===== config.mk =====
export PLATFORM = ihp-sg13g2
export DESIGN_NAME = nand_reduce_pipe
export DESIGN_NICKNAME = d
export VERILOG_FILES = /design/src/rtl/nand_reduce_pipe.sv
export SDC_FILE = /design/constraint.sdc
export NUM_CORES = 1
export LEC_CHECK = 0
export BUFFER_PORTS_ARGS = -buffer_cell sg13g2_buf_2
export CAP_MARGIN = 25
export CORE_MARGIN = 30
export CORE_UTILIZATION = 35
export CTS_CLUSTER_SIZE = 6
export DETAILED_ROUTE_END_ITERATION = 7
export GPL_TIMING_DRIVEN = 0
export HOLD_SLACK_MARGIN = 0.08
export PLACE_DENSITY_LB_ADDON = 0.08
export SLEW_MARGIN = 20
export SYNTH_ARGS = -nofsm -noshare
export SYNTH_HDL_FRONTEND = slang
export SYNTH_SLANG_ARGS = --single-unit

===== constraint.sdc =====
create_clock -name CK -period 2 [get_ports CK]
set_input_delay 0.4 -clock CK [delete_from_list [all_inputs] [get_ports CK]]
set_output_delay 0.4 -clock CK [all_outputs]
set_load 0.01 [all_outputs]

===== src/rtl/nand_reduce_pipe.sv =====
// -----------------------------------------------------------------------------
// nand_reduce_pipe
//
// Pipelined, multi-channel bitwise reduction. It replaces the fixed 10-input
// NAND macro. Each channel reduces its WIDTH-bit slice of A with a selectable
// operator (NAND/AND/NOR/OR/XOR/XNOR). A result can either cover a single beat
// or accumulate across a multi-beat frame that ends on LASTI.
//
// Pipeline:
//   stage 1 : per-channel group partials (GROUP bits each, last group padded
//             with the operator identity), plus the decoded frame mode
//   stage 2 : fold the partials into the per-channel accumulator; on the last
//             beat of a frame, present the (optionally inverted) result
//
// Ports:
//   CK     in   clock, rising edge
//   CDN    in   asynchronous active-low clear
//   A      in   CHANNELS*WIDTH operand bits, channel c at A[c*WIDTH +: WIDTH]
//   MODE   in   0 NAND, 1 AND, 2 NOR, 3 OR, 4 XOR, 5 XNOR, 6/7 illegal (NAND)
//   ACC    in   1 = accumulate beats until LASTI, 0 = single-beat frames
//   LASTI  in   final beat of a frame (only meaningful when ACC=1)
//   VI     in   input beat valid
//   RO     out  ready to upstream
//   ZN     out  CHANNELS-bit frame result
//   MERR   out  frame was started with an illegal MODE
//   VO     out  ZN/MERR valid
//   RI     in   downstream ready
// -----------------------------------------------------------------------------
module nand_reduce_pipe #(
  parameter int WIDTH    = 10,
  parameter int CHANNELS = 1,
  parameter int GROUP    = 4
) (
  input  logic                      CK,
  input  logic                      CDN,
  input  logic [CHANNELS*WIDTH-1:0] A,
  input  logic [2:0]                MODE,
  input  logic                      ACC,
  input  logic                      LASTI,
  input  logic                      VI,
  output logic                      RO,
  output logic [CHANNELS-1:0]       ZN,
  output logic                      MERR,
  output logic                      VO,
  input  logic                      RI
);

  localparam int P    = (WIDTH + GROUP - 1) / GROUP;
  localparam int PADW = P * GROUP;
  localparam int PADN = PADW - WIDTH;

  localparam logic [1:0] OP_AND = 2'd0;
  localparam logic [1:0] OP_OR  = 2'd1;
  localparam logic [1:0] OP_XOR = 2'd2;

  // Identity element of the base operator: 1 for AND, 0 for OR/XOR.
  function automatic logic ident(input logic [1:0] op);
    return (op == OP_AND);
  endfunction

  function automatic logic combine(input logic [1:0] op, input logic x,
                                   input logic y);
    logic r;
    case (op)
      OP_AND:  r = x & y;
      OP_OR:   r = x | y;
      default: r = x ^ y;
    endcase
    return r;
  endfunction

  function automatic logic reduce_group(input logic [1:0] op,
                                        input logic [GROUP-1:0] bits);
    logic r;
    r = ident(op);
    for (int g = 0; g < GROUP; g++) r = combine(op, r, bits[g]);
    return r;
  endfunction

  function automatic logic reduce_parts(input logic [1:0] op,
                                        input logic [P-1:0] parts);
    logic r;
    r = ident(op);
    for (int p = 0; p < P; p++) r = combine(op, r, parts[p]);
    return r;
  endfunction

  // Returns {illegal, invert, base_op[1:0]}. Illegal codes behave as NAND.
  function automatic logic [3:0] decode_mode(input logic [2:0] m);
    logic [3:0] d;
    case (m)
      3'd0:    d = {1'b0, 1'b1, OP_AND};
      3'd1:    d = {1'b0, 1'b0, OP_AND};
      3'd2:    d = {1'b0, 1'b1, OP_OR};
      3'd3:    d = {1'b0, 1'b0, OP_OR};
      3'd4:    d = {1'b0, 1'b0, OP_XOR};
      3'd5:    d = {1'b0, 1'b1, OP_XOR};
      default: d = {1'b1, 1'b1, OP_AND};
    endcase
    return d;
  endfunction

  // Handshake and control.
  logic       run;
  logic       s1_v;
  logic       adv;
  logic       accept;
  logic       fire;
  logic       last_in;

  // Input-side frame tracking. It latches the mode on the first beat of a frame.
  logic       in_open;
  logic [1:0] in_op;
  logic       in_inv;
  logic       in_err;
  logic [3:0] dec;
  logic [1:0] cur_op;
  logic       cur_inv;
  logic       cur_err;

  logic                     pad_bit;
  logic [CHANNELS*PADW-1:0] a_pad;
  logic [CHANNELS*P-1:0]    part_d;

  logic [1:0]            s1_op;
  logic                  s1_inv;
  logic                  s1_err;
  logic                  s1_last;
  logic [CHANNELS*P-1:0] s1_part;

  logic                s2_open;
  logic [CHANNELS-1:0] acc;
  logic [CHANNELS-1:0] acc_new;

  assign adv     = !VO | RI;
  // run holds RO low until the first clock edge after reset release.
  assign RO      = run & (!s1_v | adv);
  assign accept  = VI & RO;
  assign fire    = s1_v & adv;
  assign last_in = LASTI | !ACC;

  assign dec     = decode_mode(MODE);
  assign cur_op  = in_open ? in_op  : dec[1:0];
  assign cur_inv = in_open ? in_inv : dec[2];
  assign cur_err = in_open ? in_err : dec[3];
  assign pad_bit = ident(cur_op);

  always_ff @(posedge CK or negedge CDN) begin
    if (!CDN) begin
      run <= 1'b0;
    end else begin
      run <= 1'b1;
    end
  end

  always_ff @(posedge CK or negedge CDN) begin
    if (!CDN) begin
      in_open <= 1'b0;
      in_op   <= OP_AND;
      in_inv  <= 1'b0;
      in_err  <= 1'b0;
    end else if (accept) begin
      in_open <= !last_in;
      in_op   <= cur_op;
      in_inv  <= cur_inv;
      in_err  <= cur_err;
    end
  end

  // Pad each channel to a whole number of groups with the operator identity.
  // Padding with the identity leaves the reduction result unchanged.
  for (genvar c = 0; c < CHANNELS; c++) begin : g_pad
    if (PADN > 0) begin : g_fill
      assign a_pad[c*PADW +: PADW] = {{PADN{pad_bit}}, A[c*WIDTH +: WIDTH]};
    end else begin : g_exact
      assign a_pad[c*PADW +: PADW] = A[c*WIDTH +: WIDTH];
    end
  end

  always_comb begin
    part_d = '0;
    for (int c = 0; c < CHANNELS; c++) begin
      for (int p = 0; p < P; p++) begin
        part_d[c*P + p] = reduce_group(cur_op, a_pad[c*PADW + p*GROUP +: GROUP]);
      end
    end
  end

  // ---- stage 1: group partials, registered on accept ----
  always_ff @(posedge CK or negedge CDN) begin
    if (!CDN) begin
      s1_v    <= 1'b0;
      s1_op   <= OP_AND;
      s1_inv  <= 1'b0;
      s1_err  <= 1'b0;
      s1_last <= 1'b0;
    end else if (RO) begin
      s1_v <= VI;
      if (VI) begin
        s1_op   <= cur_op;
        s1_inv  <= cur_inv;
        s1_err  <= cur_err;
        s1_last <= last_in;
      end
    end
  end

  always_ff @(posedge CK) begin
    if (accept) s1_part <= part_d;
  end

  // The accumulator starts from the identity on the first beat of a frame.
  always_comb begin
    acc_new = '0;
    for (int c = 0; c < CHANNELS; c++) begin
      acc_new[c] = combine(s1_op, s2_open ? acc[c] : ident(s1_op),
                           reduce_parts(s1_op, s1_part[c*P +: P]));
    end
  end

  // ---- stage 2: accumulate, present result on frame end ----
  always_ff @(posedge CK or negedge CDN) begin
    if (!CDN) begin
      s2_open <= 1'b0;
      acc     <= '0;
      VO      <= 1'b0;
      ZN      <= '0;
      MERR    <= 1'b0;
    end else begin
      if (fire && s1_last) begin
        // A new result overrides any consumption in the same cycle.
        ZN      <= acc_new ^ {CHANNELS{s1_inv}};
        MERR    <= s1_err;
        VO      <= 1'b1;
        acc     <= '0;
        s2_open <= 1'b0;
      end else begin
        if (fire) begin
          acc     <= acc_new;
          s2_open <= 1'b1;
        end
        if (RI) VO <= 1'b0;
      end
    end
  end

endmodule

==> results.txt, run 1 <==
----------------------------------------------------
[Drt]
  Number of violations reported at the end of detailed-routing iteration 0 ... 17
  Routed WL ... 3.227 mm
  Number of remaining DRC errors ... 0
  Length of routed Metal4 wiring ... 9 um
  WL Metal2 ... 1.659 mm
  Wire per inst ... 22.41 um
  Count of TritonRoute iterations in the first routing pass ... 4
  Post-route ant nets ... 0
  WL Metal3 ... 1.558 mm
  Total vias in the final route ... 798
  Vias per std cell ... 5.542

[Worst setup path]
  Worst R2R Path Depth ... 6
  Crit path required time ... 1.60 ns
  Register-to-register setup slack ... 0.91 ns
  Arrival time at the worst endpoint ... 0.76 ns
  Crit-path max FO ... 3
  Setup crit start kind ... primary input
  Path type of the worst setup path ... primary input to output pin
  Endpoint class of the critical path ... output pin

[Global routing]
  Via count of the first global-routing pass ... 827
  First-pass GRT wire length ... 5.061 mm
  Residual overflow from global routing ... 0
  Pin count of the biggest net entering global routing ... 9
  Initial antenna violation count ... 0
  Total global-route track usage ... 0.02698

[Placement]
  Placer congestion estimate ... 0.5020
  Number of instances in the placed design ... 139
  I/O Buffers ... 22
  Final HPWL from detailed placement ... 2.685 mm

[Outcome]
  Result of the run ... completed

[Floorplanning]
  Horizontal die dimension ... 130.6 um
  Chip height ... 130.6 um
  Count of pins on the block boundary ... 23
  Cell Rows ... 18
  Full die area ... 17,050 sq um
  Area of the core ... 4768 sq um
  Tap cells ... 0
  Initial standard-cell utilization of the core ... 0.3657

[Job]
  Max capacitance violation total ... 0

[Finish]
  Fraction of final layout cells with drive strength greater than 1 ... 0.2153
  Finished Layout Cells ... 144
  Final antenna diode count ... 0
  Area Growth Syn to Fin ... 18.11%
  Net count, final ... 165
  Number of filler cells placed in the layout ... 305
  Fraction of the core area covered by cells at the end of the flow ... 0.4319

[Timing]
  Count of pins over their slew limit ... 0
  Clock Skews ... 0.002692 ns
  Minimum period implied by the final worst setup slack ... 1.158 ns
  Share of the cycle needed by the critical path after routing ... 0.5791
  Max Fclk ... 863.5 MHz
  Slew @ Worst Pin ... 0.2385 ns
  Setup repair after global routing missed its margin ... no
  Total setup violations reported at the end of the flow ... 0
  Pins over their fanout limit ... 0
  Accumulated negative setup slack ... 0 ns
  Slew Limit Headroom ... 0.9049
  Number of failing hold endpoints at the final stage ... 0

[CTS]
  H-Tree Level Count ... 2
  TritonCTS buffer count ... 5
  Post-cts repair resize count ... 0
  Clock latency on the worst-skew pair ... 0.18 ns
  Cts hold-fix bufs ... 0
  # clock sinks ... 16
  Clk slew on worst S/H paths ... 0.04 ns
  Post-CTS Setup Inserts ... 0
  Maximum number of buffers from clock root to sink ... 2
  Library cell used as clock root buffer ... buf_4
  CTS tree ... built

[Logic synthesis]
  Library cell with the largest summed area after synthesis ... dfrbpq_1
  Top post-synthesis cells by area ... dfrbpq_1 45%, mux2_1 6.2%, and2_1 4.2%, nand2_1 4.2%, o21ai_1 4.2%
  Synthesized flop and latch total ... 16
  Post-synthesis instance area ... 1744 sq um
  Number of unique standard cell types used by synthesis ... 25
  Count of warnings emitted by yosys ... 1
  Post-synthesis average cell area ... 15.71 sq um
  Synth top area share ... 0.4496
  Sequential element share of the synthesized area ... 0.4496
  Primary FF master, synth ... dfrbpq_1
  Synthesized netlist cell count ... 111

[Power]
  Fraction of power consumed by the clock network ... 0.181
  Internal power summed over all cells ... 715.4 uW
  Switching share of power ... 0.2198
  P per Cell Area ... 445.4 nW/um^2
  Worst-case vdd ir drop ... 2.111 mV
  Leakage ... 176.8 nW
  Total power of the final layout ... 917.1 uW
  Sequential share of power ... 0.612
  Combinational power share ... 0.207
  Net switching power figure ... 201.6 uW

[Worst hold path]
  Worst Hold Path Cells ... 2
  Path category of the worst min-delay check ... flop to flop

----------------------------------------------------
==> kinds of logic after synthesis <==
group / share of synthesized area
AO/OA/AOI/OAI: 0.1196
other: 0.004163
buffers and inverters: 0.03018
multiplexers: 0.08534
flip-flops: 0.4496
XOR/XNOR: 0.05828
AND/OR/NAND/NOR: 0.2529
==> layer usage <==
| metal | part of all wire | global-route usage | vias to the layer above |
|---|---|---|---|
| Metal1 | - | - | 460 |
| Metal2 | 0.51 | 0.05978 | 334 |
| Metal3 | 0.48 | 0.04911 | 4 |
| Metal4 | 0.0028 | 0 | 0 |
| Metal5 | 0 | 0 | - |
==> worst paths after layout <==
| path | from | end |
|---|---|---|
| worst max-delay path | RI | RO |
| worst min-delay path | in_err | in_err |
| worst max register to register | s1_v | s1_part[1] |
| worst min register to register | in_err | in_err |
| max in group asynchronous | CDN | ZN |
| min in group asynchronous | CDN | in_op[1] |
==> layout make-up <==
cell class | instances | area [sq um] | share of cell area
Inverter | 8 | 43.55 | 0.02115
Multi-Input combinational cell | 85 | 899.9 | 0.4370
Sequential cell | 16 | 783.8 | 0.3806
Timing Repair Buffer | 25 | 221.4 | 0.1075
Tie cell | 4 | 29.03 | 0.01410
Clock buffer | 5 | 72.58 | 0.03524
Buffer | 1 | 9.072 | 0.004405
==> state kept, by name, indices dropped and copies added (netlist names) <==
register / count
in_open: 1
s1_part: 3
s1_v: 1
in_op: 2
run: 1
MERR: 1
s1_last: 1
acc: 1
s2_open: 1
in_inv: 1
ZN: 1
in_err: 1
VO: 1
==> placed cells by master (no fill, tap or decap) <==
cell,n
and3_1,1
nor3_1,4
nand4_1,2
xor2_1,4
buf_4,5
a221oi_1,2
nand3b_1,2
nand2b_1,6
tiehi,4
xnor2_1,3
nor2b_1,2
a21o_1,2
a22oi_1,5
mux2_1,6
buf_1,3
inv_1,8
dfrbpq_1,16
o21ai_1,8
nor2_2,1
or2_1,3
a21oi_1,3
nor2_1,6
mux2_2,2
and2_1,8
nand3_1,5
buf_2,23
nand2_1,10
==> power by group through the flow <==
stage	clock (mW)	sequential [mW]	combinational, mW
after floorplan	0	0.562	0.127
after global placement	0	0.566	0.188
after detailed placement	0	0.567	0.193
after CTS	0.170	0.563	0.194
after global routing	0.183	0.569	0.213
final	0.166	0.562	0.190
==> critical path: stages <==
cell and delay, ns:
buf_2 0.06, nand3b_1 0.09, and2_1 0.11, buf_2 0.09
==> cells in the mapped netlist, drive strengths merged (4+ instances only) <==
cell / n
nor3: 4
nor2: 7
and2: 8
a22oi: 5
mux2: 8
nand3: 5
dfrbpq: 16
nand2b: 6
o21ai: 8
nand2: 10
xor2: 4
inv: 8
==> per-stage QoR <==
stage	hold WS (ns)	area [sq um]	setup WS, ns
after floorplan	0.2690	1765	0.8859
after global placement	0.2943	1965	0.7123
after detailed placement	0.2988	1987	0.6564
after CTS	0.3099	2059	0.8327
after global routing	0.3316	2059	0.7878
final	0.3036	2059	0.8419
Power figures use the tool's default switching activity.
==> run 2: changes to the inputs <==
==> constraint.sdc (replaced) <==
create_clock -name CK -period 1 [get_ports CK]
set_input_delay 0.2 -clock CK [delete_from_list [all_inputs] [get_ports CK]]
set_output_delay 0.2 -clock CK [all_outputs]
set_load 0.01 [all_outputs]
==> run 2 against run 1 <==
Compared with the run above: core utilization rose by 1.4 points; global-route usage barely moved; setup slack got worse by 0.78 ns; critical path type is now flop to flop; critical endpoint is now s1_part[1]; largest power group unchanged; highest routed layer unchanged.
==> results.txt, run 2 (same netlist as run 1, synthesis figures left out) <==
----------------------------------------------------
[Outcome]
  Result of the run ... completed

[Placement]
  Post-Place Cell Area ... 1987 sq um (unchanged)
  I/O Buffers ... 22 (unchanged)
  Final HPWL from detailed placement ... 2.685 mm (unchanged)
  Placer congestion estimate ... 0.5020 (unchanged)

[Global routing]
  Busiest grt layer ... Metal2
  Residual overflow from global routing ... 0 (unchanged)
  Initial antenna violation count ... 0 (unchanged)
  Fraction of Metal3 tracks used by global routing ... 0.04932 (+0.0002038)
  First-pass GRT wire length ... 5.076 mm (+0.30%)
  Pin count of the biggest net entering global routing ... 9 (unchanged)
  Metal2 usage in global routing ... 0.05978 (unchanged)
  Via count of the first global-routing pass ... 825 (-0.24%)
  Metal4 track utilization from global routing ... 0 (unchanged)
  Total global-route track usage ... 0.02703 (+0.00005764)

[Finish]
  Highest-count cells in the layout ignoring fill and taps ... 23 x buf_2, 10 x nand2_1, 9 x dfrbpq_1
  Largest registers ... s1_part: 3 flops, in_op: 2 flops
  Fraction of the core area covered by cells at the end of the flow ... 0.4460 (+0.01408)
  Fraction of final layout cells with drive strength greater than 1 ... 0.2685 (+0.05318)
  Number of filler cells placed in the layout ... 311 (+2.0%)
  Net count, final ... 170 (+3.0%)
  Area Growth Syn to Fin ... 21.96%
  Number of flip-flops in the largest register ... 3 (unchanged)
  Leading cell type in the layout, fill and taps excluded ... buf_2
  Final antenna diode count ... 0 (unchanged)
  Most flop-heavy register ... s1_part
  Final design area excluding fillers ... 2126 sq um (+3.3%)

[Worst setup path]
  Worst R2R Path Depth ... 4 (-2)
  Reg-to-Reg Start ... in_open
  Register-to-register setup slack ... 0.07 ns (-0.84 ns)
  R2r endpoint ... s1_part[1]
  Endpoint class of the critical path ... flop
  Crit-path max FO ... 5 (+2)
  Setup crit start kind ... flop
  Arrival time at the worst endpoint ... 1.00 ns (+0.24 ns)
  Path type of the worst setup path ... flop to flop
  Crit path required time ... 1.06 ns (-0.54 ns)

[Power]
  Leakage ... 171.7 nW (-2.9%)
  Worst-case vdd ir drop ... 4.501 mV (+110%)
  Combinational power share ... 0.216 (+0.009)
  Internal power summed over all cells ... 1.458 mW (+100%)
  P per Cell Area ... 876.8 nW/um^2 (+97%)
  Sequential share of power ... 0.607 (-0.005)
  Net switching power figure ... 406.2 uW (+100%)
  Fraction of power consumed by the clock network ... 0.177 (-0.004)
  Switching share of power ... 0.2179 (-0.001905)

[Drt]
  Wire per inst ... 22.00 um (-1.8%)
  Post-route ant nets ... 0 (unchanged)
  Routed WL ... 3.278 mm (+1.6%)
  WL Metal3 ... 1.555 mm (-0.19%)
  Number of remaining DRC errors ... 0 (unchanged)
  WL Metal2 ... 1.718 mm (+3.6%)
  Number of violations reported at the end of detailed-routing iteration 0 ... 15 (-2)
  Total vias in the final route ... 803 (+0.63%)
  Count of TritonRoute iterations in the first routing pass ... 4 (unchanged)
  Vias per std cell ... 5.389 (-2.8%)
  Length of routed Metal4 wiring ... 5 um (-44%)

[Job]
  Max capacitance violation total ... 0 (unchanged)

[CTS]
  Maximum number of buffers from clock root to sink ... 2 (unchanged)
  # clock sinks ... 16 (unchanged)
  CTS tree ... built
  Library cell used as clock root buffer ... buf_4
  H-Tree Level Count ... 2 (unchanged)
  TritonCTS buffer count ... 5 (unchanged)
  Cts hold-fix bufs ... 0 (unchanged)
  Clock latency on the worst-skew pair ... 0.18 ns (about the same)
  Clk slew on worst S/H paths ... 0.04 ns (about the same)

[Timing]
  Clock Skews ... 0.003245 ns (+0.0005522 ns)
  Slew Limit Headroom ... 0.9070 (+0.002124)
  Max Fclk ... 1071 MHz
  Total setup violations reported at the end of the flow ... 0 (unchanged)
  Accumulated negative setup slack ... 0 ns (unchanged)
  Number of failing hold endpoints at the final stage ... 0 (unchanged)
  Slew @ Worst Pin ... 0.2332 ns (-0.005326 ns)
  Pins over their fanout limit ... 0 (unchanged)
  Count of pins over their slew limit ... 0 (unchanged)
  Minimum period implied by the final worst setup slack ... 0.9334 ns
  Setup repair after global routing missed its margin ... no
  Share of the cycle needed by the critical path after routing ... 0.9334

[Floorplanning]
  Area of the core ... 4768 sq um (unchanged)
  Tap cells ... 0 (unchanged)
  Full die area ... 17,050 sq um (unchanged)
  Cell Rows ... 18 (unchanged)
  Initial standard-cell utilization of the core ... 0.3657 (unchanged)
  Chip height ... 130.6 um (unchanged)
  Horizontal die dimension ... 130.6 um (unchanged)
  Count of pins on the block boundary ... 23 (unchanged)

[Worst hold path]
  Worst Hold Path Cells ... 3 (+1)
  Startpoint of the most critical hold path ... A[8]
  Path category of the worst min-delay check ... primary input to flop
  Capture endpoint of the worst hold path ... s1_part[2]

----------------------------------------------------
## run 2: cell types whose count changed in the layout (fill, tap and decap cells not counted), sizes merged
| cell | delta |
|---|---|
| buf | +5 |
## run 2: power groups by stage
stage	sequential (mW)	clock (mW)	combinational, mW
final	1.13	0.329	0.403
after global routing	1.15	0.366	0.452
after CTS	1.13	0.340	0.391
after detailed placement	1.13	0	0.385
after global placement	1.13	0	0.376
after floorplan	1.12	0	0.254
## run 2: metrics by stage
step	instances	hold WS (ns)	total power [mW]	worst slack, ns
finish	149	0.2045	1.864	0.06662
global route	149	0.2143	1.963	0.001063
global placement	136	0.2943	1.509	-0.08774
detailed placement	139	0.2988	1.520	-0.1436
CTS	144	0.1954	1.862	0.006539
floorplan	114	0.2690	1.378	0.08587
## run 2: worst max-delay path: stages (launching register included)
cell	delay (ns)
dfrbpq_2	0.22
mux2_2	0.21
or2_1	0.11
a221oi_1	0.15
mux2_1	0.13
## run 2: how the worst max path moves through the flow
stage | slack, ns | start | cells after the start | endpoint
final | 0.07 | in_open | 4 | s1_part[1]
after global routing | 0.001 | in_open | 4 | s1_part[1]
after floorplan | 0.09 | MODE[2] | 5 | s1_part[0]
after global placement | -0.09 | MODE[2] | 6 | s1_part[1]
after CTS | 0.007 | in_op[1] | 5 | s1_part[1]
after detailed placement | -0.14 | RI | 7 | s1_part[1]
## run 2: area by class of cell
class | count | area [sq um] | area share
Buffer | 1 | 9.072 | 0.004266
Timing Repair Buffer | 30 | 274.0 | 0.1288
Multi-Input combinational cell | 85 | 901.8 | 0.4241
Tie cell | 4 | 29.03 | 0.01365
Sequential cell | 16 | 796.5 | 0.3746
Inverter | 8 | 43.55 | 0.02048
Clock buffer | 5 | 72.58 | 0.03413
## run 2: metal layers
metal	vias to the layer above	share of wire
Metal5	-	0
Metal4	0	0.0015
Metal3	2	0.47
Metal1	468	-
Metal2	333	0.52
## run 2: repair_timing
| item | CTS | global route |
|---|---|---|
| endpoints found under the hold margin | 0 | 0 |
| setup endpoints to repair | 5 | 7 |
| gates cloned | 0 | 0 |
| setup buffers | 0 | 5 |
| pin swaps | 0 | 5 |
| gates resized for setup | 5 | 6 |
==> run 3: changes to the inputs <==
--- a/config.mk
+++ b/config.mk
@@ -7,6 +7,8 @@
 export LEC_CHECK = 0
 export BUFFER_PORTS_ARGS = -buffer_cell sg13g2_buf_2
 export CAP_MARGIN = 25
+export CELL_PAD_IN_SITES_DETAIL_PLACEMENT = 1
+export CELL_PAD_IN_SITES_GLOBAL_PLACEMENT = 1
 export CORE_MARGIN = 30
 export CORE_UTILIZATION = 35
 export CTS_CLUSTER_SIZE = 6
==> run 3 against run 2 <==
Compared with the run above: sequential share of layout area rose by 0.33 points; count of clock-buffer cells in the layout is the same; first-iteration DRC count up 120%; register-to-register slack about the same; sequential power about the same; final cell count down 1.3%; critical path type unchanged; critical endpoint is now s1_part[0]; largest power group unchanged.
==> results.txt, run 3 (same netlist as run 1, synthesis figures left out) <==
----------------------------------------------------
[Outcome]
  Result of the run ... completed

[Global routing]
  First-pass GRT wire length ... 5.536 mm (+9.1%)
  Residual overflow from global routing ... 0 (unchanged)
  Initial antenna violation count ... 0 (unchanged)
  Via count of the first global-routing pass ... 920 (+12%)
  Total global-route track usage ... 0.02986 (+0.002825)
  Pin count of the biggest net entering global routing ... 9 (unchanged)

[Floorplanning]
  Tap cells ... 0 (unchanged)
  Full die area ... 17,050 sq um (unchanged)
  Count of pins on the block boundary ... 23 (unchanged)
  Area of the core ... 4768 sq um (unchanged)
  Horizontal die dimension ... 130.6 um (unchanged)
  Chip height ... 130.6 um (unchanged)
  Initial standard-cell utilization of the core ... 0.3657 (unchanged)
  Cell Rows ... 18 (unchanged)

[Finish]
  Finished Layout Cells ... 147 (-1.3%)
  Fraction of final layout cells with drive strength greater than 1 ... 0.2653 (-0.003150)
  Area Growth Syn to Fin ... 20.60%
  Number of flip-flops in the largest register ... 3 (unchanged)
  Leading cell type in the layout, fill and taps excluded ... buf_2
  Largest registers ... s1_part: 3 flops, in_op: 2 flops
  Highest-count cells in the layout ignoring fill and taps ... 23 x buf_2, 10 x dfrbpq_1, 9 x nand2_1
  Final design area excluding fillers ... 2103 sq um (-1.1%)
  Number of filler cells placed in the layout ... 355 (+14%)
  Most flop-heavy register ... s1_part
  Final antenna diode count ... 0 (unchanged)
  Net count, final ... 168 (-1.2%)

[Timing]
  Slew Limit Headroom ... 0.9017 (-0.005309)
  Pins over their fanout limit ... 0 (unchanged)
  Max Fclk ... 1060 MHz (-1.1%)
  Slew @ Worst Pin ... 0.2465 ns (+0.01331 ns)
  Setup repair after global routing missed its margin ... yes
  Number of failing hold endpoints at the final stage ... 0 (unchanged)
  Clock Skews ... 0.002190 ns (-0.001054 ns)
  Count of pins over their slew limit ... 0 (unchanged)
  Minimum period implied by the final worst setup slack ... 0.9434 ns (+0.009998 ns)
  Total setup violations reported at the end of the flow ... 0 (unchanged)
  Tightest hold margin ... 0.2091 ns (+0.004593 ns)
  Share of the cycle needed by the critical path after routing ... 0.9434 (+0.009998)

[Drt]
  Number of remaining DRC errors ... 0 (unchanged)
  Length of routed Metal4 wiring ... 3 um (-40%)
  Post-route ant nets ... 0 (unchanged)
  Count of TritonRoute iterations in the first routing pass ... 4 (unchanged)
  Number of violations reported at the end of detailed-routing iteration 0 ... 33 (+18)
  Routed WL ... 3.584 mm (+9.3%)
  Wire per inst ... 24.38 um (+11%)
  WL Metal2 ... 1.911 mm (+11%)
  Total vias in the final route ... 849 (+5.7%)
  Vias per std cell ... 5.776 (+7.2%)
  WL Metal3 ... 1.669 mm (+7.3%)

[CTS]
  Clk slew on worst S/H paths ... 0.04 ns (about the same)
  CTS tree ... built
  # clock sinks ... 16 (unchanged)
  Clock latency on the worst-skew pair ... 0.18 ns (about the same)
  H-Tree Level Count ... 2 (unchanged)
  Maximum number of buffers from clock root to sink ... 2 (unchanged)
  Library cell used as clock root buffer ... buf_4
  TritonCTS buffer count ... 5 (unchanged)

[Placement]
  Placer congestion estimate ... 0.5090 (+1.4%)
  Final HPWL from detailed placement ... 2.941 mm (+9.5%)
  Number of instances in the placed design ... 139 (unchanged)
  I/O Buffers ... 22 (unchanged)
  Post-Place Cell Area ... 1987 sq um (unchanged)

[Job]
  Max capacitance violation total ... 0 (unchanged)

[Worst setup path]
  Endpoint class of the critical path ... flop
  Arrival time at the worst endpoint ... 1.01 ns (about the same)
  Source of the critical timing path ... s1_v
  Reg-to-Reg Start ... s1_v
  Path type of the worst setup path ... flop to flop
  Crit path required time ... 1.06 ns (about the same)
  Register-to-register setup slack ... 0.06 ns (about the same)
  Setup crit end ... s1_part[0]
  R2r endpoint ... s1_part[0]
  Setup crit start kind ... flop
  Crit-path max FO ... 8 (+3)
  Worst R2R Path Depth ... 6 (+2)

[Worst hold path]
  Path category of the worst min-delay check ... primary input to flop

[Power]
  Leakage ... 160.4 nW (-6.6%)
  P per Cell Area ... 883.5 nW/um^2 (+0.77%)
  Worst-case vdd ir drop ... 7.601 mV (+69%)

----------------------------------------------------
[run 3: per-stage QoR]
step	setup WS, ns	total power [mW]	utilization	TNS [ns]
after floorplan	0.08587	1.378	-	0
after global placement	-0.08981	1.508	0.4121	-0.1593
after detailed placement	-0.1421	1.528	0.4167	-0.5989
after CTS	0.0009233	1.863	0.4346	0
after global routing	-0.02641	1.956	0.4410	-0.02656
final	0.05663	1.858	0.4410	0
[run 3: worst min path at each step]
stage	startpoint	to	slack (ns)	cells after the start
2_1_floorplan	in_err	in_err	0.27	2
3_3_place_gp	ZN	ZN	0.29	2
3_5_place_dp	in_err	in_err	0.29	2
4_1_cts	A[8]	s1_part[2]	0.20	3
5_1_grt	A[8]	s1_part[2]	0.21	3
6_report	A[8]	s1_part[2]	0.21	3
[run 3: per-layer routing]
layer	GRT usage	part of all wire
Metal4	0	0.00084
Metal2	0.07243	0.53
Metal3	0.04952	0.47
Metal5	0	0
[run 3: repair_timing]
item | 4_1_cts | 5_1_grt
pin swaps | 0 | 6
gates resized for setup | 5 | 4
setup endpoints to repair | 5 | 6
hold buffers | 0 | 0
setup buffers | 0 | 3
[run 3: final cells by class]
| cell class | instances | area [sq um] | area share |
|---|---|---|---|
| Buffer | 1 | 9.072 | 0.004314 |
| Clock buffer | 5 | 72.58 | 0.03451 |
| Inverter | 8 | 43.55 | 0.02071 |
| Multi-Input combinational cell | 85 | 903.6 | 0.4297 |
| Sequential cell | 16 | 794.7 | 0.3779 |
| Tie cell | 4 | 29.03 | 0.01381 |
| Timing Repair Buffer | 28 | 250.4 | 0.1191 |
[run 3: worst max-delay path, cell delays in order, from the launching register on]
cell      delay (ns)
dfrbpq_2        0.21
nand3b_1        0.10
and2_1          0.11
nand2_2         0.05
buf_2           0.08
buf_4           0.11
mux2_1          0.16
[run 3: power breakdown]
group | internal [mW] | switching [mW] | total, mW
logic | 0.210 | 0.185 | 0.395
clock network | 0.183 | 0.141 | 0.324
registers | 1.06 | 0.0820 | 1.14
